This run uses the ASAP7 PDK with modified .lib files. The gates' delay, capacitance and power values were changed, so the results differ from those of the original ASAP7. The other PDK files (.lef, .gds, wire RC) are unchanged.

File: config.mk
export PLATFORM = asap7
export DESIGN_NAME = aqua_lsu_rv32i
export DESIGN_NICKNAME = d
export VERILOG_FILES = /design/src/rtl/aqua_lsu_pkg.sv /design/src/rtl/aqua_lsu_align.sv /design/src/rtl/aqua_lsu_rv32i.sv
export SDC_FILE = /design/constraint.sdc
export NUM_CORES = 1
export LEC_CHECK = 0
export BC_NLDM_LIB_FILES = /design/modified/asap7sc7p5t_AO_RVT_FF_nldm_211120.lib /design/modified/asap7sc7p5t_INVBUF_RVT_FF_nldm_220122.lib /design/modified/asap7sc7p5t_OA_RVT_FF_nldm_211120.lib /design/modified/asap7sc7p5t_SIMPLE_RVT_FF_nldm_211120.lib /design/modified/asap7sc7p5t_SEQ_RVT_FF_nldm_220123.lib
export BUFFER_PORTS_ARGS = -buffer_cell BUFx2_ASAP7_75t_R
export CELL_PAD_IN_SITES_DETAIL_PLACEMENT = 1
export CELL_PAD_IN_SITES_GLOBAL_PLACEMENT = 2
export CORE_ASPECT_RATIO = 1.25
export CORE_MARGIN = 2
export CORE_UTILIZATION = 33
export CORNER = BC
export CTS_CLUSTER_SIZE = 25
export DETAILED_ROUTE_END_ITERATION = 10
export PLACE_DENSITY_LB_ADDON = 0.15
export SLEW_MARGIN = 10
export SYNTH_ARGS = -nofsm -noshare
export SYNTH_HDL_FRONTEND = slang
export SYNTH_HIERARCHICAL = 1
export SYNTH_MINIMUM_KEEP_SIZE = 0
export SYNTH_SLANG_ARGS = --single-unit
File: constraint.sdc
# times in ps, capacitances in fF
create_clock -name clk -period 195 [get_ports clk]
set_input_delay 0 -clock clk [delete_from_list [all_inputs] [get_ports clk]]
set_output_delay 0 -clock clk [all_outputs]
set_load 1 [all_outputs]
File: src/rtl/aqua_lsu_pkg.sv
// aqua_lsu_pkg: shared constants for the aqua RV32I load/store unit.
// Holds the funct3 width/sign codes, the FSM state encoding, the
// word-align mask and a small funct3 legality helper.
// Optional feature macro used by the LSU files: AQUA_LSU_RMW_EN.
package aqua_lsu_pkg;

  localparam int unsigned LSU_XLEN    = 32;
  localparam int unsigned LSU_F3_W    = 3;
  localparam int unsigned LSU_RD_W    = 5;
  localparam int unsigned LSU_STATE_W = 3;

  // Load funct3 codes
  localparam logic [LSU_F3_W-1:0] F3_LB  = 3'b000;
  localparam logic [LSU_F3_W-1:0] F3_LH  = 3'b001;
  localparam logic [LSU_F3_W-1:0] F3_LW  = 3'b010;
  localparam logic [LSU_F3_W-1:0] F3_LBU = 3'b100;
  localparam logic [LSU_F3_W-1:0] F3_LHU = 3'b101;
  // Store funct3 codes
  localparam logic [LSU_F3_W-1:0] F3_SB  = 3'b000;
  localparam logic [LSU_F3_W-1:0] F3_SH  = 3'b001;
  localparam logic [LSU_F3_W-1:0] F3_SW  = 3'b010;

  // FSM state encoding
  localparam logic [LSU_STATE_W-1:0] ST_IDLE   = 3'd0;
  localparam logic [LSU_STATE_W-1:0] ST_LOAD   = 3'd1;
  localparam logic [LSU_STATE_W-1:0] ST_RMW_RD = 3'd2;
  localparam logic [LSU_STATE_W-1:0] ST_WRITE  = 3'd3;
  localparam logic [LSU_STATE_W-1:0] ST_RESP   = 3'd4;

  localparam logic [LSU_XLEN-1:0] WORD_ALIGN_MASK = 32'hFFFF_FFFC;

  // Loads reject 011, 110 and 111
  function automatic logic load_f3_valid(input logic [LSU_F3_W-1:0] f3);
    return !((f3 == 3'b011) || (f3[2:1] == 2'b11));
  endfunction

endpackage

File: src/rtl/aqua_lsu_align.sv
// aqua_lsu_align: combinational lane logic for the LSU.
// Ports:
//   i_word        read word from memory
//   i_addr_lo     byte offset addr[1:0]
//   i_funct3      RV32I width/sign code
//   o_load_data   selected and sign/zero-extended load value
//   i_store_data  store data, low lanes used (AQUA_LSU_RMW_EN only)
//   o_merged      read word with the store lane replaced (AQUA_LSU_RMW_EN only)
module aqua_lsu_align
  import aqua_lsu_pkg::*;
(
  input  logic [LSU_XLEN-1:0] i_word,
  input  logic [1:0]          i_addr_lo,
  input  logic [LSU_F3_W-1:0] i_funct3,
`ifdef AQUA_LSU_RMW_EN
  input  logic [LSU_XLEN-1:0] i_store_data,
  output logic [LSU_XLEN-1:0] o_merged,
`endif
  output logic [LSU_XLEN-1:0] o_load_data
);

  logic [4:0]          w_shamt;
  logic [LSU_XLEN-1:0] w_shift;

  assign w_shamt = {i_addr_lo, 3'b000};
  assign w_shift = i_word >> w_shamt;

  // Lane select and extension; legal words always have offset 0
  always_comb begin
    o_load_data = w_shift;
    case (i_funct3)
      F3_LB:   o_load_data = {{24{w_shift[7]}}, w_shift[7:0]};
      F3_LH:   o_load_data = {{16{w_shift[15]}}, w_shift[15:0]};
      F3_LBU:  o_load_data = {24'h0, w_shift[7:0]};
      F3_LHU:  o_load_data = {16'h0, w_shift[15:0]};
      default: o_load_data = w_shift;
    endcase
  end

`ifdef AQUA_LSU_RMW_EN
  logic [LSU_XLEN-1:0] w_lane_mask;
  logic [LSU_XLEN-1:0] w_lane_data;

  // Byte or half lane replaced in the read word
  always_comb begin
    w_lane_mask = (i_funct3 == F3_SB) ? 32'h0000_00FF : 32'h0000_FFFF;
    w_lane_data = (i_store_data & w_lane_mask) << w_shamt;
    w_lane_mask = w_lane_mask << w_shamt;
    o_merged    = (i_word & ~w_lane_mask) | w_lane_data;
  end
`endif

endmodule

File: src/rtl/aqua_lsu_rv32i.sv
// aqua_lsu_rv32i: MEM-stage load/store unit between the EX->MEM register
// and the D-side port of the TDM arbiter. Issues word-aligned transactions,
// extends load data, and performs sub-word stores as read-modify-write.
// Optional feature macro: AQUA_LSU_RMW_EN (SB/SH via RMW; otherwise illegal).
// Ports:
//   clk, reset                  clock, synchronous active-high reset
//   reqValid/isLoad/isStore     request strobe and kind (sampled in IDLE)
//   funct3/addrIn/storeDataIn   width code, byte address, rs2 value
//   rdIn/rdOut                  destination register in / captured
//   lsuBusy                     unit not idle
//   memDAddr/memDData/wr/reqD   arbiter request side
//   memDReady/memDataOutReg     arbiter completion pulse and read data
//   done/wbValid/loadData       completion, write-back valid, load result
//   misaligned/illegal          error flags, valid with done
module aqua_lsu_rv32i
  import aqua_lsu_pkg::*;
#(
  parameter int unsigned DATA_WIDTH = 32,
  parameter int unsigned ADDR_WIDTH = 32
) (
  input  logic                  clk,
  input  logic                  reset,
  input  logic                  reqValid,
  input  logic                  isLoad,
  input  logic                  isStore,
  input  logic [2:0]            funct3,
  input  logic [ADDR_WIDTH-1:0] addrIn,
  input  logic [DATA_WIDTH-1:0] storeDataIn,
  input  logic [4:0]            rdIn,
  output logic                  lsuBusy,
  output logic [ADDR_WIDTH-1:0] memDAddr,
  output logic [DATA_WIDTH-1:0] memDData,
  output logic                  wr,
  output logic                  reqD,
  input  logic                  memDReady,
  input  logic [DATA_WIDTH-1:0] memDataOutReg,
  output logic                  done,
  output logic                  wbValid,
  output logic [DATA_WIDTH-1:0] loadData,
  output logic [4:0]            rdOut,
  output logic                  misaligned,
  output logic                  illegal
);

  logic [LSU_STATE_W-1:0] r_state, w_state_nxt;
  logic [1:0]             r_addr_lo, w_addr_lo_nxt;
  logic [LSU_F3_W-1:0]    r_funct3, w_funct3_nxt;

  logic                  w_busy_nxt, w_reqd_nxt, w_wr_nxt, w_done_nxt;
  logic                  w_wbvalid_nxt, w_mis_nxt, w_ill_nxt;
  logic [ADDR_WIDTH-1:0] w_daddr_nxt;
  logic [DATA_WIDTH-1:0] w_ddata_nxt, w_load_nxt;
  logic [4:0]            w_rd_nxt;

  logic                  w_accept, w_f3_valid, w_misaligned, w_illegal, w_subword;
  logic [DATA_WIDTH-1:0] w_load_ext;
`ifdef AQUA_LSU_RMW_EN
  logic [DATA_WIDTH-1:0] w_merged;
`endif

  // Request decode; a load+store request is treated as a load
  always_comb begin
    w_accept     = reqValid & (isLoad | isStore);
    w_f3_valid   = isLoad ? load_f3_valid(funct3) : (funct3 < 3'd3);
    w_misaligned = w_f3_valid &
                   (((funct3[1:0] == 2'b01) & addrIn[0]) |
                    ((funct3[1:0] == 2'b10) & (addrIn[1:0] != 2'b00)));
    w_subword    = ~isLoad & (funct3 != F3_SW);
`ifdef AQUA_LSU_RMW_EN
    w_illegal    = ~w_f3_valid;
`else
    w_illegal    = ~w_f3_valid | w_subword;
`endif
  end

  aqua_lsu_align u_align (
    .i_word       (memDataOutReg),
    .i_addr_lo    (r_addr_lo),
    .i_funct3     (r_funct3),
`ifdef AQUA_LSU_RMW_EN
    .i_store_data (memDData),
    .o_merged     (w_merged),
`endif
    .o_load_data  (w_load_ext)
  );

  // Next state and next registered outputs
  always_comb begin
    w_state_nxt   = r_state;
    w_addr_lo_nxt = r_addr_lo;
    w_funct3_nxt  = r_funct3;
    w_reqd_nxt    = reqD;
    w_wr_nxt      = wr;
    w_daddr_nxt   = memDAddr;
    w_ddata_nxt   = memDData;
    w_load_nxt    = loadData;
    w_rd_nxt      = rdOut;
    w_done_nxt    = 1'b0;
    w_wbvalid_nxt = 1'b0;
    w_mis_nxt     = 1'b0;
    w_ill_nxt     = 1'b0;

    case (r_state)
      ST_IDLE: begin
        if (w_accept) begin
          w_addr_lo_nxt = addrIn[1:0];
          w_funct3_nxt  = funct3;
          w_daddr_nxt   = addrIn & ADDR_WIDTH'(WORD_ALIGN_MASK);
          w_ddata_nxt   = storeDataIn;
          if (isLoad) w_rd_nxt = rdIn;
          if (w_misaligned | w_illegal) begin
            w_state_nxt = ST_RESP;
            w_done_nxt  = 1'b1;
            w_mis_nxt   = w_misaligned;
            w_ill_nxt   = w_illegal;
          end else if (isLoad) begin
            w_state_nxt = ST_LOAD;
            w_reqd_nxt  = 1'b1;
            w_wr_nxt    = 1'b0;
`ifdef AQUA_LSU_RMW_EN
          end else if (w_subword) begin
            w_state_nxt = ST_RMW_RD;
            w_reqd_nxt  = 1'b1;
            w_wr_nxt    = 1'b0;
`endif
          end else begin
            w_state_nxt = ST_WRITE;
            w_reqd_nxt  = 1'b1;
            w_wr_nxt    = 1'b1;
          end
        end
      end
      ST_LOAD: begin
        if (memDReady) begin
          w_state_nxt   = ST_RESP;
          w_reqd_nxt    = 1'b0;
          w_load_nxt    = w_load_ext;
          w_done_nxt    = 1'b1;
          w_wbvalid_nxt = 1'b1;
        end
      end
`ifdef AQUA_LSU_RMW_EN
      // Read phase done: request stays up and turns into the write
      ST_RMW_RD: begin
        if (memDReady) begin
          w_state_nxt = ST_WRITE;
          w_ddata_nxt = w_merged;
          w_wr_nxt    = 1'b1;
        end
      end
`endif
      ST_WRITE: begin
        if (memDReady) begin
          w_state_nxt = ST_RESP;
          w_reqd_nxt  = 1'b0;
          w_wr_nxt    = 1'b0;
          w_done_nxt  = 1'b1;
        end
      end
      ST_RESP: w_state_nxt = ST_IDLE;
      default: begin
        w_state_nxt = ST_IDLE;
        w_reqd_nxt  = 1'b0;
        w_wr_nxt    = 1'b0;
      end
    endcase

    w_busy_nxt = (w_state_nxt != ST_IDLE);
  end

  // State and output registers
  always_ff @(posedge clk) begin
    if (reset) begin
      r_state    <= ST_IDLE;
      r_addr_lo  <= 2'b00;
      r_funct3   <= '0;
      lsuBusy    <= 1'b0;
      reqD       <= 1'b0;
      wr         <= 1'b0;
      memDAddr   <= '0;
      memDData   <= '0;
      done       <= 1'b0;
      wbValid    <= 1'b0;
      misaligned <= 1'b0;
      illegal    <= 1'b0;
      loadData   <= '0;
      rdOut      <= '0;
    end else begin
      r_state    <= w_state_nxt;
      r_addr_lo  <= w_addr_lo_nxt;
      r_funct3   <= w_funct3_nxt;
      lsuBusy    <= w_busy_nxt;
      reqD       <= w_reqd_nxt;
      wr         <= w_wr_nxt;
      memDAddr   <= w_daddr_nxt;
      memDData   <= w_ddata_nxt;
      done       <= w_done_nxt;
      wbValid    <= w_wbvalid_nxt;
      misaligned <= w_mis_nxt;
      illegal    <= w_ill_nxt;
      loadData   <= w_load_nxt;
      rdOut      <= w_rd_nxt;
    end
  end

endmodule

File: asap7_excerpts/config.mk
# From asap7/config.mk (excerpt)
# A value set with ?= is a default, which the design's own settings replace.
export DONT_USE_CELLS          = *x1p*_ASAP7* *xp*_ASAP7*
export DONT_USE_CELLS          += SDF* ICG*
export IO_PLACER_H             ?= M4
export IO_PLACER_V             ?= M5
export MIN_ROUTING_LAYER       ?= M2
export MIN_CLK_ROUTING_LAYER   ?= M4
export MAX_ROUTING_LAYER       ?= M7
File: asap7_excerpts/tech.lef
# From asap7/lef/asap7_tech_1x_201209.lef (excerpt)
LAYER M2
  TYPE ROUTING ;
  DIRECTION HORIZONTAL ;
  WIDTH 0.018 ;
  PITCH 0.045 0.036 ;
END M2
LAYER M3
  TYPE ROUTING ;
  DIRECTION VERTICAL ;
  PITCH 0.036 ;
  WIDTH 0.018 ;
END M3
LAYER M4
  TYPE ROUTING ;
  DIRECTION HORIZONTAL ;
  PITCH 0.048 ;
  WIDTH 0.024 ;
END M4
LAYER M5
  TYPE ROUTING ;
  DIRECTION VERTICAL ;
  PITCH 0.048 ;
  WIDTH 0.024 ;
END M5
LAYER M6
  TYPE ROUTING ;
  DIRECTION HORIZONTAL ;
  PITCH 0.064 ;
  WIDTH 0.032 ;
END M6
LAYER M7
  TYPE ROUTING ;
  DIRECTION VERTICAL ;
  PITCH 0.064 ;
  WIDTH 0.032 ;
  TYPE ROUTING ;
  DIRECTION VERTICAL ;
END M7
# From asap7/lef/asap7sc7p5t_28_R_1x_220121a.lef (excerpt)
SITE asap7sc7p5t
  CLASS CORE ;
  SIZE 0.054 BY 0.270 ;
END asap7sc7p5t
File: asap7_excerpts/setRC.tcl
# From asap7/setRC.tcl (excerpt)
# kohm/um and fF/um, for estimates until the routed wires are extracted.
set_layer_rc -layer M2 -resistance 4.62311E-02 -capacitance 1.84542E-01
set_layer_rc -layer M3 -resistance 3.63251E-02 -capacitance 1.53955E-01
set_layer_rc -layer M4 -resistance 2.03083E-02 -capacitance 1.89434E-01
set_layer_rc -layer M5 -resistance 1.93005E-02 -capacitance 1.71593E-01
set_layer_rc -layer M6 -resistance 1.18619E-02 -capacitance 1.76146E-01
set_layer_rc -layer M7 -resistance 1.25311E-02 -capacitance 1.47030E-01
set_wire_rc -signal -resistance 3.23151E-02 -capacitance 1.73323E-01
set_wire_rc -clock -resistance 5.13971E-02 -capacitance 1.44549E-01
File: asap7_excerpts/modified/cells.lib
/* Modified .lib (not the original ASAP7 values) */
/* Excerpt of the modified library that the flow read. It holds, for a selection of cell families,
   the type with the most total area after synthesis (run 1). It also covers part of the worst setup
   path after synthesis (run 1). Some of that path's arcs have their delay table, with only the
   index points near the path's slews and loads. Of an arc's conditions, only those that set its
   delay on the path are kept. Further tables are examples, with their first few index points only.
   Units and nominal conditions, the same in each file, are given once. Everything else is left out.
   */
/* /design/modified/asap7sc7p5t_AO_RVT_FF_nldm_211120.lib (modified) */
library (asap7sc7p5t_AO_RVT_FF_nldm_211120) {
  delay_model : table_lookup;
  capacitive_load_unit (1,ff);
  leakage_power_unit : "1pW";
  time_unit : "1ps";
  voltage_unit : "1V";
  input_threshold_pct_fall : 50;
  input_threshold_pct_rise : 50;
  nom_voltage : 0.77;
  output_threshold_pct_fall : 50;
  output_threshold_pct_rise : 50;
  slew_lower_threshold_pct_fall : 10;
  slew_lower_threshold_pct_rise : 10;
  slew_upper_threshold_pct_fall : 90;
  slew_upper_threshold_pct_rise : 90;
  lu_table_template (delay_template_7x7_x1) {
    variable_1 : input_net_transition;
    variable_2 : total_output_net_capacitance;
  }
  power_lut_template (power_template_7x7_x1) {
    variable_1 : input_transition_time;
    variable_2 : total_output_net_capacitance;
  }
  cell (AO21x1_ASAP7_75t_R) {
    area : 0.08748;
    leakage_power () {
      value : 82.0151;
    }
    pin (Y) {
      direction : output;
      function : "(A1 * A2) + (B)";
      max_capacitance : 46.08;
      timing () {
        related_pin : "A1";
        timing_sense : positive_unate;
        timing_type : combinational;
        cell_rise (delay_template_7x7_x1) {
          index_1 ("5, 10");
          index_2 ("0.72, 1.44, 2.88");
          values ( \
            "9.35218, 11.0775, 14.1677", \
            "10.0181, 11.7462, 14.8323" \
          );
        }
      }
      internal_power () {
        related_pin : "B";
        when : "(!A1 * !A2)";
        rise_power (power_template_7x7_x1) {
          index_1 ("5, 10");
          index_2 ("0.72, 1.44");
          values ( \
            "0.0797203, 0.0834707", \
            "0.0758925, 0.0789786" \
          );
        }
      }
    }
    pin (A1) {
      direction : input;
      capacitance : 0.514607;
    }
    pin (A2) {
      direction : input;
      capacitance : 0.526364;
    }
    pin (B) {
      direction : input;
      capacitance : 0.526604;
    }
  }
}
/* /design/modified/asap7sc7p5t_INVBUF_RVT_FF_nldm_220122.lib (modified) */
library (asap7sc7p5t_INVBUF_RVT_FF_nldm_211120) {
  lu_table_template (delay_template_7x7_x1) {
    variable_1 : input_net_transition;
    variable_2 : total_output_net_capacitance;
  }
  cell (BUFx2_ASAP7_75t_R) {
    area : 0.0729;
    leakage_power () {
      value : 167.869;
    }
    pin (Y) {
      direction : output;
      function : "A";
      max_capacitance : 92.16;
      timing () {
        related_pin : "A";
        timing_sense : positive_unate;
        timing_type : combinational;
        cell_fall (delay_template_7x7_x1) {
          index_1 ("5, 10, 20");
          index_2 ("2.88, 5.76, 11.52");
          values ( \
            "9.98752, 12.4294, 16.8723", \
            "11.0369, 13.46, 17.9016", \
            "13.0428, 15.4677, 19.8822" \
          );
        }
      }
    }
    pin (A) {
      direction : input;
      capacitance : 0.484715;
    }
  }
  cell (INVx1_ASAP7_75t_R) {
    area : 0.04374;
    leakage_power () {
      value : 54.7952;
    }
    pin (Y) {
      direction : output;
      function : "!A";
      max_capacitance : 46.08;
      timing () {
        related_pin : "A";
        timing_sense : negative_unate;
        timing_type : combinational;
        cell_rise (delay_template_7x7_x1) {
          index_1 ("5, 10, 20");
          index_2 ("0.72, 1.44");
          values ( \
            "3.03736, 4.19227", \
            "3.90171, 5.17572", \
            "5.12494, 6.81721" \
          );
        }
      }
    }
    pin (A) {
      direction : input;
      capacitance : 0.642693;
    }
  }
}
/* /design/modified/asap7sc7p5t_OA_RVT_FF_nldm_211120.lib (modified) */
library (asap7sc7p5t_OA_RVT_FF_nldm_211120) {
  lu_table_template (delay_template_7x7_x1) {
    variable_1 : input_net_transition;
    variable_2 : total_output_net_capacitance;
  }
  power_lut_template (power_template_7x7_x1) {
    variable_1 : input_transition_time;
    variable_2 : total_output_net_capacitance;
  }
  cell (OA211x2_ASAP7_75t_R) {
    area : 0.11664;
    leakage_power () {
      value : 169.2;
    }
    pin (Y) {
      direction : output;
      function : "(A1 * B * C) + (A2 * B * C)";
      max_capacitance : 92.16;
      internal_power () {
        related_pin : "C";
        when : "(!A1 * A2 * B)";
        rise_power (power_template_7x7_x1) {
          index_1 ("5, 10, 20");
          index_2 ("1.44, 2.88");
          values ( \
            "0.282989, 0.290387", \
            "0.280365, 0.287512", \
            "0.277107, 0.283146" \
          );
        }
      }
    }
    pin (A1) {
      direction : input;
      capacitance : 0.514108;
    }
    pin (A2) {
      direction : input;
      capacitance : 0.541898;
    }
    pin (B) {
      direction : input;
      capacitance : 0.415166;
    }
    pin (C) {
      direction : input;
      capacitance : 0.424898;
    }
  }
  cell (OAI21x1_ASAP7_75t_R) {
    area : 0.11664;
    pin (Y) {
      direction : output;
      function : "(!A1 * !A2) + (!B)";
      max_capacitance : 46.08;
      timing () {
        related_pin : "B";
        timing_sense : negative_unate;
        timing_type : combinational;
        when : "(!A1 * A2)";
        cell_fall (delay_template_7x7_x1) {
          index_1 ("5, 10");
          index_2 ("0.72, 1.44, 2.88");
          values ( \
            "5.58108, 6.9147, 9.47534", \
            "6.77218, 8.14951, 10.699" \
          );
        }
      }
    }
    pin (A1) {
      direction : input;
      capacitance : 1.17725;
    }
    pin (A2) {
      direction : input;
      capacitance : 1.02497;
    }
    pin (B) {
      direction : input;
      capacitance : 1.30995;
    }
  }
}
/* /design/modified/asap7sc7p5t_SIMPLE_RVT_FF_nldm_211120.lib (modified) */
library (asap7sc7p5t_SIMPLE_RVT_FF_nldm_250407) {
  lu_table_template (delay_template_7x7) {
    variable_1 : input_net_transition;
    variable_2 : total_output_net_capacitance;
  }
  cell (AND2x2_ASAP7_75t_R) {
    area : 0.08748;
    cell_leakage_power : 103.27;
    leakage_power () {
      value : 103.27;
    }
    pin (Y) {
      direction : output;
      function : "(A * B)";
      max_capacitance : 92.16;
    }
    pin (A) {
      direction : input;
      capacitance : 0.492008;
    }
    pin (B) {
      direction : input;
      capacitance : 0.502;
    }
  }
  cell (AND4x1_ASAP7_75t_R) {
    area : 0.10206;
    pin (Y) {
      direction : output;
      function : "(A * B * C * D)";
      max_capacitance : 46.08;
      timing () {
        related_pin : "B";
        timing_sense : positive_unate;
        timing_type : combinational;
        cell_rise (delay_template_7x7) {
          index_1 ("20, 40, 80");
          index_2 ("0.72, 1.44");
          values ( \
            "14.8588, 16.7018", \
            "16.8442, 18.7403", \
            "19.8141, 21.7519" \
          );
        }
      }
    }
    pin (A) {
      direction : input;
      capacitance : 0.572103;
    }
    pin (B) {
      direction : input;
      capacitance : 0.534057;
    }
    pin (C) {
      direction : input;
      capacitance : 0.532537;
    }
    pin (D) {
      direction : input;
      capacitance : 0.548149;
    }
  }
  cell (NAND2x1_ASAP7_75t_R) {
    area : 0.08748;
    cell_leakage_power : 75.2135;
    leakage_power () {
      value : 75.2135;
    }
    pin (Y) {
      direction : output;
      function : "(!A) + (!B)";
      max_capacitance : 46.08;
      timing () {
        related_pin : "A";
        timing_sense : negative_unate;
        timing_type : combinational;
        cell_rise (delay_template_7x7) {
          index_1 ("5, 10");
          index_2 ("0.72, 1.44");
          values ( \
            "5.58356, 7.02518", \
            "6.76367, 8.2139" \
          );
        }
      }
    }
    pin (A) {
      direction : input;
      capacitance : 0.766076;
    }
    pin (B) {
      direction : input;
      capacitance : 0.76719;
    }
  }
  cell (NOR2x1_ASAP7_75t_R) {
    area : 0.08748;
    cell_leakage_power : 82.1125;
    leakage_power () {
      value : 82.1125;
    }
    pin (Y) {
      direction : output;
      function : "(!A * !B)";
      max_capacitance : 46.08;
      timing () {
        related_pin : "A";
        timing_sense : negative_unate;
        timing_type : combinational;
        cell_rise (delay_template_7x7) {
          index_1 ("5, 10, 20");
          index_2 ("0.72, 1.44, 2.88");
          values ( \
            "4.53052, 5.7919, 8.25898", \
            "5.3443, 6.64594, 9.12536", \
            "6.39271, 7.94462, 10.6997" \
          );
        }
      }
    }
    pin (A) {
      direction : input;
      capacitance : 0.740819;
    }
    pin (B) {
      direction : input;
      capacitance : 0.750849;
    }
  }
  cell (OR2x2_ASAP7_75t_R) {
    area : 0.08748;
    cell_leakage_power : 205.054;
    leakage_power () {
      value : 205.054;
    }
    pin (Y) {
      direction : output;
      function : "(A) + (B)";
      max_capacitance : 92.16;
      timing () {
        related_pin : "B";
        timing_sense : positive_unate;
        timing_type : combinational;
        cell_fall (delay_template_7x7) {
          index_1 ("10, 20");
          index_2 ("1.44, 2.88, 5.76");
          values ( \
            "16.2984, 18.5539, 22.3255", \
            "19.0853, 21.3282, 25.1085" \
          );
        }
      }
    }
    pin (A) {
      direction : input;
      capacitance : 0.539672;
    }
    pin (B) {
      direction : input;
      capacitance : 0.537719;
    }
  }
  cell (TIELOx1_ASAP7_75t_R) {
    area : 0.04374;
    cell_leakage_power : 1.52608;
    leakage_power () {
      value : 1.52608;
    }
    pin (L) {
      direction : output;
      function : "0";
    }
  }
  cell (XOR2x1_ASAP7_75t_R) {
    area : 0.17496;
    cell_leakage_power : 248.006;
    leakage_power () {
      value : 248.006;
    }
    pin (Y) {
      direction : output;
      function : "(A * !B) + (!A * B)";
      max_capacitance : 46.08;
      timing () {
        related_pin : "A";
        timing_sense : non_unate;
        timing_type : combinational;
        cell_rise (delay_template_7x7) {
          index_1 ("5, 10, 20");
          index_2 ("0.72, 1.44, 2.88");
          values ( \
            "8.31887, 10.3379, 14.245", \
            "9.47759, 11.5058, 15.4429", \
            "11.2688, 13.6131, 17.8186" \
          );
        }
      }
    }
    pin (A) {
      direction : input;
      capacitance : 1.37736;
    }
    pin (B) {
      direction : input;
      capacitance : 1.37451;
    }
  }
}
/* /design/modified/asap7sc7p5t_SEQ_RVT_FF_nldm_220123.lib (modified) */
library (asap7sc7p5t_SEQ_RVT_FF_nldm_220123) {
  lu_table_template (delay_template_7x7) {
    variable_1 : input_net_transition;
    variable_2 : total_output_net_capacitance;
  }
  power_lut_template (passive_power_template_7x1) {
    variable_1 : input_transition_time;
  }
  cell (DFFHQNx1_ASAP7_75t_R) {
    area : 0.2916;
    leakage_power () {
      value : 155.219;
    }
    pin (QN) {
      direction : output;
      function : "IQN";
      max_capacitance : 46.08;
      timing () {
        related_pin : "CLK";
        timing_sense : non_unate;
        timing_type : rising_edge;
        cell_rise (delay_template_7x7) {
          index_1 ("5, 10");
          index_2 ("2.88, 5.76");
          values ( \
            "33.1757, 40.2866", \
            "34.3763, 41.5033" \
          );
        }
      }
    }
    pin (CLK) {
      direction : input;
      capacitance : 0.52201;
      internal_power () {
        when : "(!D * !QN)";
        fall_power (passive_power_template_7x1) {
          index_1 ("5, 10, 20");
          values ( \
            "0.671543, 0.666122, 0.661298" \
          );
        }
      }
    }
    pin (D) {
      direction : input;
      capacitance : 0.62135;
    }
    ff (IQN,IQNN) {
      clocked_on : "CLK";
      next_state : "!D";
    }
  }
}
Results with the modified .lib:
# Cells and area after synthesis (run 1), for the excerpt's cell types
[synth_cells_by_type]
columns = ["lib_cell", "count", "total_area_um2"]
rows = [
  ["DFFHQNx1", 114, 33.242],
  ["OA211x2", 104, 12.131],
  ["AO21x1", 86, 7.523],
  ["OR2x2", 68, 5.949],
  ["INVx1", 122, 5.336],
  ["BUFx2", 49, 3.572],
  ["AND2x2", 31, 2.712],
  ["NAND2x1", 8, 0.700],
  ["AND4x1", 3, 0.306],
  ["NOR2x1", 3, 0.262],
  ["OAI21x1", 2, 0.233],
  ["XOR2x1", 1, 0.175],
  ["TIELOx1", 1, 0.044],
  ["other types (16)", 62, 7.348],
  ["total", 654, 79.534],
]

# Cell delays on the worst setup path before layout (run 1)
# Ideal clock, no wire load.
[synth_launch]
path_type = "register to register"
launch_clk_at_ps = 0.0
[synth_path_arcs]
columns = ["lib_cell", "arc", "edges", "input_transition_ps", "fanout", "output_load_fF", "arc_delay_ps"]
rows = [
  ["DFFHQNx1", "CLK->QN", "rise->rise", 0.0, 6, 4.01, 34.8],
  ["AND4x1", "B->Y", "rise->rise", 25.1, 1, 0.58, 15.0],
  ["BUFx3", "A->Y", "rise->rise", 6.3, 8, 5.31, 10.3],
  ["OAI21x1", "B->Y", "rise->fall", 8.8, 2, 0.97, 7.0],
  ["BUFx2", "A->Y", "fall->fall", 8.4, 10, 5.11, 12.6],
  ["BUFx2", "A->Y", "fall->fall", 10.1, 10, 5.37, 13.1],
  ["OR2x2", "B->Y", "fall->fall", 10.5, 1, 0.41, 14.8],
  ["OA211x2", "B->Y", "fall->fall", 5.0, 1, 0.62, 20.8],
]
[synth_capture]
arrival_ps = 128.4
required_time_ps = 188.1
setup_slack_ps = 59.7

Results with the modified .lib:
==> results.tsv, run 1 <==
stage	metric	value	unit
power_and_ir_drop	combPwrFrac	22.8	%
routing	drc_errors	0	
routing	wirelength	2690	um
worst_setup_path	critPathMaxStageDelay	38	ps
layout	final_area	113	um^2
floorplanning	fp.dieW	17.9	um
worst_hold_path	hp-start	storeDataIn[22]	
timing	setup_slack	12.0	ps
routing	via_per_inst	6.39	
power_and_ir_drop	fin_total_pwr	0.00268	W
clock_network	cts_tree	done	
routing	wl_m2	935	um
routing	wl_m4	340	um
timing	slew_headroom	63.0	%
worst_setup_path	cp_num_buf_inv	1	
global_route	grt_pass1_wl	3940	um
floorplanning	io_pins	218	
routing	wl_m3	1270	um
timing	setup_viol	0	
power_and_ir_drop	p_sw_share	25.3	%
layout	syn2layout_area_growth	42.3	%
synthesis	mappedNetlistArea	79.5	um^2
worst_setup_path	cpLargestDelayFamily	simple AND/OR/NAND/NOR gates	
clock_network	cts_made_buffers	17	
worst_setup_path	required	225	ps
timing	maxSlewViolCount	0	
layout	drive_above_1_share	62.9	%
worst_setup_path	end_kind	register	
clock_network	insertion_delay	36	ps
routing	wire_per_inst	2.35	um
timing	grt_setup_unrepaired	false	
worst_setup_path	cp_cell_sequence	AND4x1 > OAI21x1 > BUFx3 > OR2x2 > OA211x2	
worst_setup_path	cp_max_fo	65	
clock_network	clk_pin_slew	7	ps
placement	preCtsSetupSlack	31.2	ps
placement	numPortBuffers	215	
floorplanning	row_count	63	
timing	fmax	5.46	GHz
layout	layout_common_cells	BUFx2 (371), INVx1 (122), DFFHQNx1 (114)	
routing	first_pass_iters	4	
global_route	grt_overflow	0	
worst_hold_path	hold_class	input port to register	
layout	diodes	0	
run_status	outcome	completed	
power_and_ir_drop	clockPowerShare	42.2	%
layout	utilization	48.1	%
job	maxCapViolCount	0	
synthesis	ys_seq_area_share	41.8	%
worst_setup_path	r2r_setup_slack	12	ps
timing	hold_viol	0	
power_and_ir_drop	p_per_area	23700	nW/um^2
placement	place.gp.congestion	0.573	
worst_setup_path	rr_startpoint	r_state[0]	
floorplanning	initial_core_util	33.8	%
timing	clock-skew-final	2.53	ps
power_and_ir_drop	irDropWorstVdd	7990	uV
timing	tightest_slew	119	ps
floorplanning	fp.dieArea	382	um^2
worst_setup_path	startpoint_type	register	
global_route	grt_max_degree	66	
layout	fill_cells	1728	
global_route	track_usage	8.20	%
routing	postRouteAntennaNets	0	
worst_hold_path	hold_end	memDData[22]	
worst_setup_path	crit_arrival	214	ps
clock_network	htreeDepth	4	
power_and_ir_drop	leakagePower	112	nW
synthesis	syn_inst	654	
power_and_ir_drop	p_seq_share	35.0	%
worst_setup_path	critPathKind	register to register	
power_and_ir_drop	p_int	0.00200	W
placement	placed_area	96.1	um^2
power_and_ir_drop	p_switching	0.000679	W
routing	via_count	7302	
synthesis	synth.avg_cell_area	0.122	um^2
synthesis	ys_seq_elements	114	
layout	layout.nets	1114	
global_route	grt_pass1_vias	7220	
routing	drt-initial-drc-count	163	
clock_network	clockBufferDepth	2	
timing	min_period	183	ps
synthesis	synth_cell_types	29	
floorplanning	die_h	21.4	um
worst_hold_path	hold_depth	4	
worst_setup_path	r2r_cells	5	
timing	fin_crit_sh	93.9	%
timing	setup_tns	0	ps
clock_network	postCtsResizedCells	0	
floorplanning	coreArea	235	um^2
worst_setup_path	slowest_stage	DFFHQNx1	
placement	dp_hpwl	1920	um
worst_setup_path	r2r_end	memDData[24]	
synthesis	yosysWarnings	33	
layout	final_common_cell	BUFx2	
clock_network	cts.sinks	114	
clock_network	root_buffer	BUFx4	
registers in the layout, indices dropped and copies added (netlist names), 2 cells and up:
signal,cells
r_state,3
r_addr_lo,2
memDData,32
memDAddr,30
rdOut,5
r_funct3,3
loadData,32
power by group through the flow:
| stage | logic, W | clock network, W | registers, W |
|---|---|---|---|
| 3_3_place_gp | 0.000535 | 0 | 0.000950 |
| 6_report | 0.000611 | 0.00113 | 0.000936 |
| 4_1_cts | 0.000600 | 0.00115 | 0.000937 |
| 2_1_floorplan | 0.000377 | 0 | 0.000948 |
| 3_5_place_dp | 0.000540 | 0 | 0.000951 |
| 5_1_grt | 0.000645 | 0.00117 | 0.000938 |
stage by stage:
step	hold slack [ps]	std cells
global placement	8.49	955
CTS	0.00343	1113
global route	0.0127	1143
finish	2.12	1143
detailed placement	8.93	955
floorplan	3.67	655
layout make-up:
type	count	area (um^2)	share of cell area (%)
Multi-Input combinational cell	362	36.8	32.5
Sequential cell	114	33.2	29.4
Timing Repair Buffer	384	28.2	24.9
Inverter	123	5.39	4.76
Clock buffer	26	5.25	4.64
Tap cell	126	3.67	3.25
Clock inverter	6	0.481	0.425
Tie cell	2	0.0875	0.0773
timing repair:
item	CTS	global route
setup endpoints to repair	0	0
hold endpoints to repair	90	30
hold buffers	126	30
setup buffers	0	0
per-layer routing:
layer	track usage (%)	share of wire (%)	up-vias
M1	-	-	2892
M2	15.0	35	3847
M3	16.4	47	432
M4	5.72	13	129
M5	3.09	5.4	2
M6	0	0	0
M7	0	0	-
synth_stat cells:
library cell / count / area (um^2)
AND2x2: 31 / 2.71
AND2x4: 1 / 0.146
AND3x1: 15 / 1.31
AND4x1: 3 / 0.306
AO21x1: 86 / 7.52
AO221x1: 7 / 1.02
AO221x2: 10 / 1.60
AO22x1: 1 / 0.131
AOI211x1: 2 / 0.350
AOI21x1: 3 / 0.350
AOI221x1: 1 / 0.204
BUFx2: 49 / 3.57
BUFx3: 5 / 0.437
DFFHQNx1: 114 / 33.2
INVx1: 122 / 5.34
INVx2: 1 / 0.0583
NAND2x1: 8 / 0.700
NAND3x1: 2 / 0.321
NOR2x1: 3 / 0.262
OA211x2: 104 / 12.1
OA21x2: 6 / 0.612
OAI21x1: 2 / 0.233
OR2x2: 68 / 5.95
OR3x1: 4 / 0.350
OR3x2: 1 / 0.102
OR4x2: 2 / 0.233
OR5x1: 1 / 0.117
TIELOx1: 1 / 0.0437
XOR2x1: 1 / 0.175
worst register-to-register path, stage by stage, from the launching register on:
cell and delay, ps:
DFFHQNx1 38, AND4x1 27, OAI21x1 9, BUFx3 16, OR2x2 66, OA211x2 22
kinds of logic (layout without fill, tap and decap cells):
kind of cell	count (synthesis)	in the layout	share of synthesized area [%]
flip-flops	114	114	41.8
AO/OA/AOI/OAI	222	222	30.4
AND/OR/NAND/NOR	139	139	15.7
XOR/XNOR	1	1	0.220
buffers and inverters	177	539	11.8
other	1	2	0.0550
worst max-delay path by stage:
| stage | startpoint | to | depth (start not counted) |
|---|---|---|---|
| after global placement | r_state[0] | memDData[1] | 5 |
| final | r_state[0] | memDData[24] | 5 |
| after global routing | r_state[0] | memDData[24] | 5 |
| after detailed placement | r_state[0] | memDData[11] | 5 |
| after floorplan | r_state[0] | memDData[17] | 7 |
| after CTS | r_state[0] | memDData[14] | 5 |
No activity file was read; power rests on OpenSTA's default activity.
==> run 2: changes to the inputs <==
RECOVER_POWER = 25   (was unset)
REMOVE_ABC_BUFFERS = 1   (was unset)
Results with the modified .lib:
==> results.tsv, run 2 (same netlist as run 1, synthesis figures left out) <==
stage	metric	value	unit
layout	fill_cells	1712	
timing	fmax	5.78	GHz
timing	clock-skew-final	2.49	ps
floorplanning	fp.dieArea	382	um^2
clock_network	hold_buffers	117	
timing	fin_crit_sh	88.8	%
global_route	grt_overflow	0	
global_route	grt_max_degree	60	
layout	layout.nets	1093	
routing	wirelength	2660	um
placement	numPortBuffers	215	
timing	maxSlewViolCount	0	
worst_setup_path	critPathKind	register to register	
timing	grt_setup_unrepaired	false	
power_and_ir_drop	p_sw_share	28.7	%
placement	dpl.cell_count	956	
power_and_ir_drop	clockPowerShare	39.6	%
floorplanning	io_pins	218	
routing	wl_m2	946	um
power_and_ir_drop	combPwrFrac	23.6	%
clock_network	cts.sinks	114	
clock_network	clockBufferDepth	2	
power_and_ir_drop	fin_total_pwr	0.00254	W
routing	via_count	7168	
routing	wl_m4	328	um
clock_network	cts_setup_buffers	0	
placement	preCtsSetupSlack	33.7	ps
placement	place.gp.congestion	0.574	
run_status	outcome	completed	
power_and_ir_drop	p_per_area	22900	nW/um^2
worst_hold_path	hold_class	input port to register	
floorplanning	fp.dieW	17.9	um
timing	hold_viol	0	
floorplanning	die_h	21.4	um
layout	layout_common_cells	BUFx2 (349), INVx1 (122), DFFHQNx1 (114)	
routing	postRouteAntennaNets	0	
power_and_ir_drop	leakagePower	109	nW
layout	instances_no_fill	1122	
power_and_ir_drop	irDropWorstVdd	6490	uV
routing	drt-initial-drc-count	136	
timing	slew_headroom	68.6	%
worst_setup_path	startpoint_type	register	
layout	syn2layout_area_growth	39.5	%
routing	wire_per_inst	2.37	um
routing	first_pass_iters	4	
global_route	grt_pass1_vias	7215	
global_route	grt_pass1_wl	3970	um
clock_network	cts_tree	done	
placement	dp_hpwl	1910	um
layout	final_common_cell	BUFx2	
layout	drive_above_1_share	62.1	%
clock_network	insertion_delay	36	ps
layout	largestRegisters	loadData (32), memDData (32), memDAddr (30)	
worst_setup_path	required	225	ps
timing	setup_tns	0	ps
worst_setup_path	cp_max_fo	52	
floorplanning	row_count	63	
layout	diodes	0	
clock_network	postCtsResizedCells	0	
timing	tightest_slew	100	ps
power_and_ir_drop	p_switching	0.000729	W
routing	wl_m3	1230	um
clock_network	clk_pin_slew	7	ps
floorplanning	initial_core_util	33.8	%
floorplanning	coreArea	235	um^2
timing	min_period	173	ps
power_and_ir_drop	p_seq_share	36.8	%
routing	drc_errors	0	
power_and_ir_drop	p_int	0.00181	W
timing	setup_slack	21.9	ps
worst_setup_path	r2r_setup_slack	22	ps
clock_network	root_buffer	BUFx4	
global_route	track_usage	8.14	%
timing	setup_viol	0	
routing	via_per_inst	6.39	
worst_setup_path	crit_arrival	203	ps
worst_setup_path	end_kind	register	
job	maxCapViolCount	0	
clock_network	htreeDepth	4	
clock_network	cts_made_buffers	17	
-- run 2: changes by cell type in the layout (fill, tap and decap cells not counted), sizes merged --
| cell | before | now |
|---|---|---|
| BUF | 410 | 381 |
| INV | 129 | 137 |
-- run 2: critical path: stages (launching register included) --
cell and delay (ps):
DFFHQNx1 38, AND4x1 26, OAI21x1 12, BUFx3 17
OR2x2 28, OA211x2 22
-- run 2: final timing paths --
path | start | end | cells past startpoint
max | r_state[0] | memDAddr[30] | 5
min | memDataOutReg[11] | loadData[3] | 4
max reg2reg | r_state[0] | memDAddr[30] | 5
min reg2reg | reqD | reqD | 2
-- run 2: area by class of cell --
class	count	area [um^2]	area share (%)
Timing Repair Buffer	363	26.7	24.1
Multi-Input combinational cell	362	36.8	33.2
Sequential cell	114	33.2	30.0
Tap cell	126	3.67	3.31
Clock inverter	14	1.33	1.20
Inverter	123	5.39	4.86
Tie cell	2	0.0875	0.0788
Clock buffer	18	3.69	3.32
-- run 2: power groups by stage --
| stage | logic (W) | registers [W] | clock network, W |
|---|---|---|---|
| final | 0.000600 | 0.000934 | 0.00101 |
| after global routing | 0.000635 | 0.000935 | 0.00105 |
| after CTS | 0.000597 | 0.000935 | 0.00102 |
| after detailed placement | 0.000541 | 0.000950 | 0 |
| after global placement | 0.000536 | 0.000950 | 0 |
| after floorplan | 0.000347 | 0.000949 | 0 |
-- run 2: through the flow --
stage | hold WS, ps | cell area (um^2) | util [%]
after floorplan | -4.24 | 75.6 | -
after global placement | 8.51 | 96.2 | 40.9
after detailed placement | 8.54 | 96.2 | 40.9
after CTS | 0.0306 | 110 | 46.7
after global routing | 0.0506 | 111 | 47.2
final | 1.07 | 111 | 47.2
-- run 2: per-layer routing --
| layer | vias to the layer above | part of all wire (%) | global-route usage (%) |
|---|---|---|---|
| M1 | 2849 | - | - |
| M2 | 3801 | 36 | 15.2 |
| M3 | 393 | 46 | 15.9 |
| M4 | 125 | 12 | 5.65 |
| M5 | 0 | 5.8 | 3.24 |
| M6 | 0 | 0 | 0 |
| M7 | - | 0 | 0 |
==> run 3: changes to the inputs <==
ABC_AREA = 1   (was unset)
CORE_UTILIZATION = 29   (was 33)
clock period = 148 ps   (was 195 ps; I/O delays follow)
Results with the modified .lib:
==> results.tsv, run 3 <==
stage	metric	value	unit
routing	routed.top_layer	M5	
synthesis	yosysWarnings	33	
worst_setup_path	cp_num_buf_inv	3	
routing	first_pass_iters	2	
clock_network	htreeDepth	4	
worst_setup_path	r2r_cells	9	
synthesis	synth_commonest_cells	INVx1 (177), OA21x2 (147), DFFHQNx1 (114)	
clock_network	root_buffer	BUFx4	
routing	wl_m3	1210	um
floorplanning	fp.dieArea	463	um^2
synthesis	ys_seq_area_share	37.5	%
synthesis	synthArstFlopShare	0	%
global_route	grt_max_degree	50	
layout	diodes	0	
clock_network	cts_setup_buffers	0	
placement	place.gp.congestion	0.524	
layout	largestRegisters	loadData (32), memDData (32), memDAddr (30)	
layout	layout_common_cells	BUFx2 (461), INVx1 (177), OA21x2 (147)	
worst_setup_path	r2r_end	loadData[9]	
worst_hold_path	hold_class	input port to register	
clock_network	insertion_delay	36	ps
floorplanning	row_count	71	
layout	layout.nets	1304	
floorplanning	die_h	23.6	um
routing	wirelength	2670	um
worst_setup_path	required	178	ps
power_and_ir_drop	fin_total_pwr	0.00361	W
worst_setup_path	end_kind	register	
timing	tightest_slew	70.9	ps
floorplanning	io_pins	218	
power_and_ir_drop	irDropWorstVdd	11400	uV
timing	min_period	135	ps
power_and_ir_drop	p_per_area	27800	nW/um^2
clock_network	postCtsResizedCells	0	
worst_setup_path	worstSetupStartpoint	r_addr_lo[0]	
synthesis	synth.area.top_cells	DFFHQNx1 (37%), OA21x2 (17%), INVx1 (8.7%)	
routing	wl_m4	252	um
floorplanning	fp.dieW	19.6	um
global_route	grt_overflow	0	
synthesis	synthFlopType	DFFHQNx1	
routing	wl_m2	1120	um
placement	dp_hpwl	1920	um
timing	fmax	7.42	GHz
job	maxCapViolCount	0	
clock_network	cts_tree	done	
synthesis	synth_cell_types	26	
routing	via_per_inst	5.58	
timing	fin_crit_sh	91.0	%
synthesis	synth.avg_cell_area	0.121	um^2
floorplanning	coreArea	298	um^2
worst_setup_path	cp_max_fo	36	
placement	numPortBuffers	215	
global_route	track_usage	6.93	%
routing	via_count	7521	
timing	hold_ws	2.23	ps
layout	fill_cells	2126	
timing	slew_headroom	77.8	%
clock_network	cts.sinks	114	
floorplanning	initial_core_util	29.8	%
worst_setup_path	slowest_stage	DFFHQNx1	
worst_setup_path	critPathMaxStageDelay	26	ps
routing	wire_per_inst	1.98	um
timing	hold_viol	0	
worst_setup_path	cp.depth	9	
synthesis	syn_inst	734	
global_route	grt_pass1_vias	7432	
worst_setup_path	crit_arrival	165	ps
routing	postRouteAntennaNets	0	
timing	clock-skew-final	2.86	ps
timing	grt_setup_unrepaired	false	
timing	maxSlewViolCount	0	
layout	syn2layout_area_growth	46.6	%
worst_setup_path	cp_cell_sequence	INVx1 > BUFx6f > NOR2x1 > OA21x2 > NAND2x1 > NAND2x2 > INVx1 > NAND2x1 > OA211x2	
clock_network	clockBufferDepth	2	
timing	setup_viol	0	
synthesis	synth_top_area_cell	DFFHQNx1	
worst_setup_path	cpLargestDelayFamily	compound AO/OA/AOI/OAI gates	
power_and_ir_drop	leakagePower	122	nW
run_status	outcome	completed	
synthesis	ys_seq_elements	114	
layout	seqCellArea	33.2	um^2
synthesis	synth_most_common_cell	INVx1	
clock_network	clk_pin_slew	7	ps
layout	multiInputGateArea	42.7	um^2
synthesis	yosysTopAreaCellShare	37.5	%
synthesis	mappedNetlistArea	88.8	um^2
worst_setup_path	setup.worst_path.end	loadData[9]	
worst_setup_path	r2r_setup_slack	13	ps
clock_network	cts_made_buffers	17	
layout	final_common_cell	BUFx2	
layout	drive_above_1_share	60.8	%
worst_setup_path	critPathKind	register to register	
global_route	grt_pass1_wl	4070	um
routing	drc_errors	0	
worst_setup_path	startpoint_type	register	
routing	drt-initial-drc-count	91	
worst_setup_path	rr_startpoint	r_addr_lo[0]	
run 3: cell types whose count changed in the layout (fill, tap and decap cells not counted), moves of 55 or more:
cell and change:
AO21x1 -78, NAND2x1 +66, BUFx2 +112, INVx1 +55
OA21x2 +141, OA211x2 -72, OR2x2 -68
run 3: cell families (layout without fill, tap and decap cells):
logic type / after synthesis / after routing / synth area share, %
AO/OA/AOI/OAI: 229 / 229 / 27.4
buffers and inverters: 229 / 701 / 14.4
other: 1 / 2 / 0.0493
AND/OR/NAND/NOR: 161 / 161 / 20.7
flip-flops: 114 / 114 / 37.5
run 3: power breakdown:
part	total [W]	switching, W	internal, W	leakage, nW
sequential	0.00122	0.0000242	0.00120	19.1
clock	0.00132	0.000549	0.000767	8.42
combinational	0.00108	0.000481	0.000596	94.6
total	0.00361	0.00105	0.00256	122
run 3: worst min-delay path by stage:
stage                         start     endpoint  slack (ps)  cells after the start
final                     funct3[2]  r_funct3[2]           2                      5
after global routing      funct3[2]  r_funct3[2]         0.3                      5
after CTS                 addrIn[6]  memDAddr[6]         -17                      3
after detailed placement  memDReady      wbValid           9                      2
after global placement    memDReady      wbValid           9                      2
after floorplan               reset      lsuBusy          -4                      1
run 3: worst min-delay path, cell delays in order:
cell	delay, ps
BUFx2	7
BUFx2	7
BUFx2	8
OA21x2	13
OA21x2	9
run 3: final cells by class:
cell class,count,share of cell area [%]
Clock buffer,20,2.99
Clock inverter,12,0.964
Inverter,182,6.21
Multi-Input combinational cell,390,32.8
Sequential cell,114,25.5
Tap cell,142,3.18
Tie cell,2,0.0672
Timing Repair Buffer,487,28.2
run 3: routing by layer:
metal	GRT usage, %	vias to the layer above
M7	0	-
M6	0	0
M5	1.93	0
M4	3.43	87
M3	13.5	338
M2	15.0	3919
M1	-	3177
run 3: what timing repair did:
| action | in CTS | in global routing |
|---|---|---|
| setup endpoints to repair | 0 | 0 |
| hold buffers | 222 | 24 |
| endpoints found under the hold margin | 83 | 9 |
run 3: per-stage QoR:
stage	worst slack (ps)	utilization (%)	cells	cell area (um^2)	setup TNS [ps]
finish	13.3	43.6	1349	130	0
global route	7.15	43.6	1349	130	0
CTS	15.4	43.1	1325	128	0
detailed placement	15.9	35.9	1071	107	0
global placement	15.9	35.9	1071	107	0
floorplan	-73.2	-	688	84.1	-2453
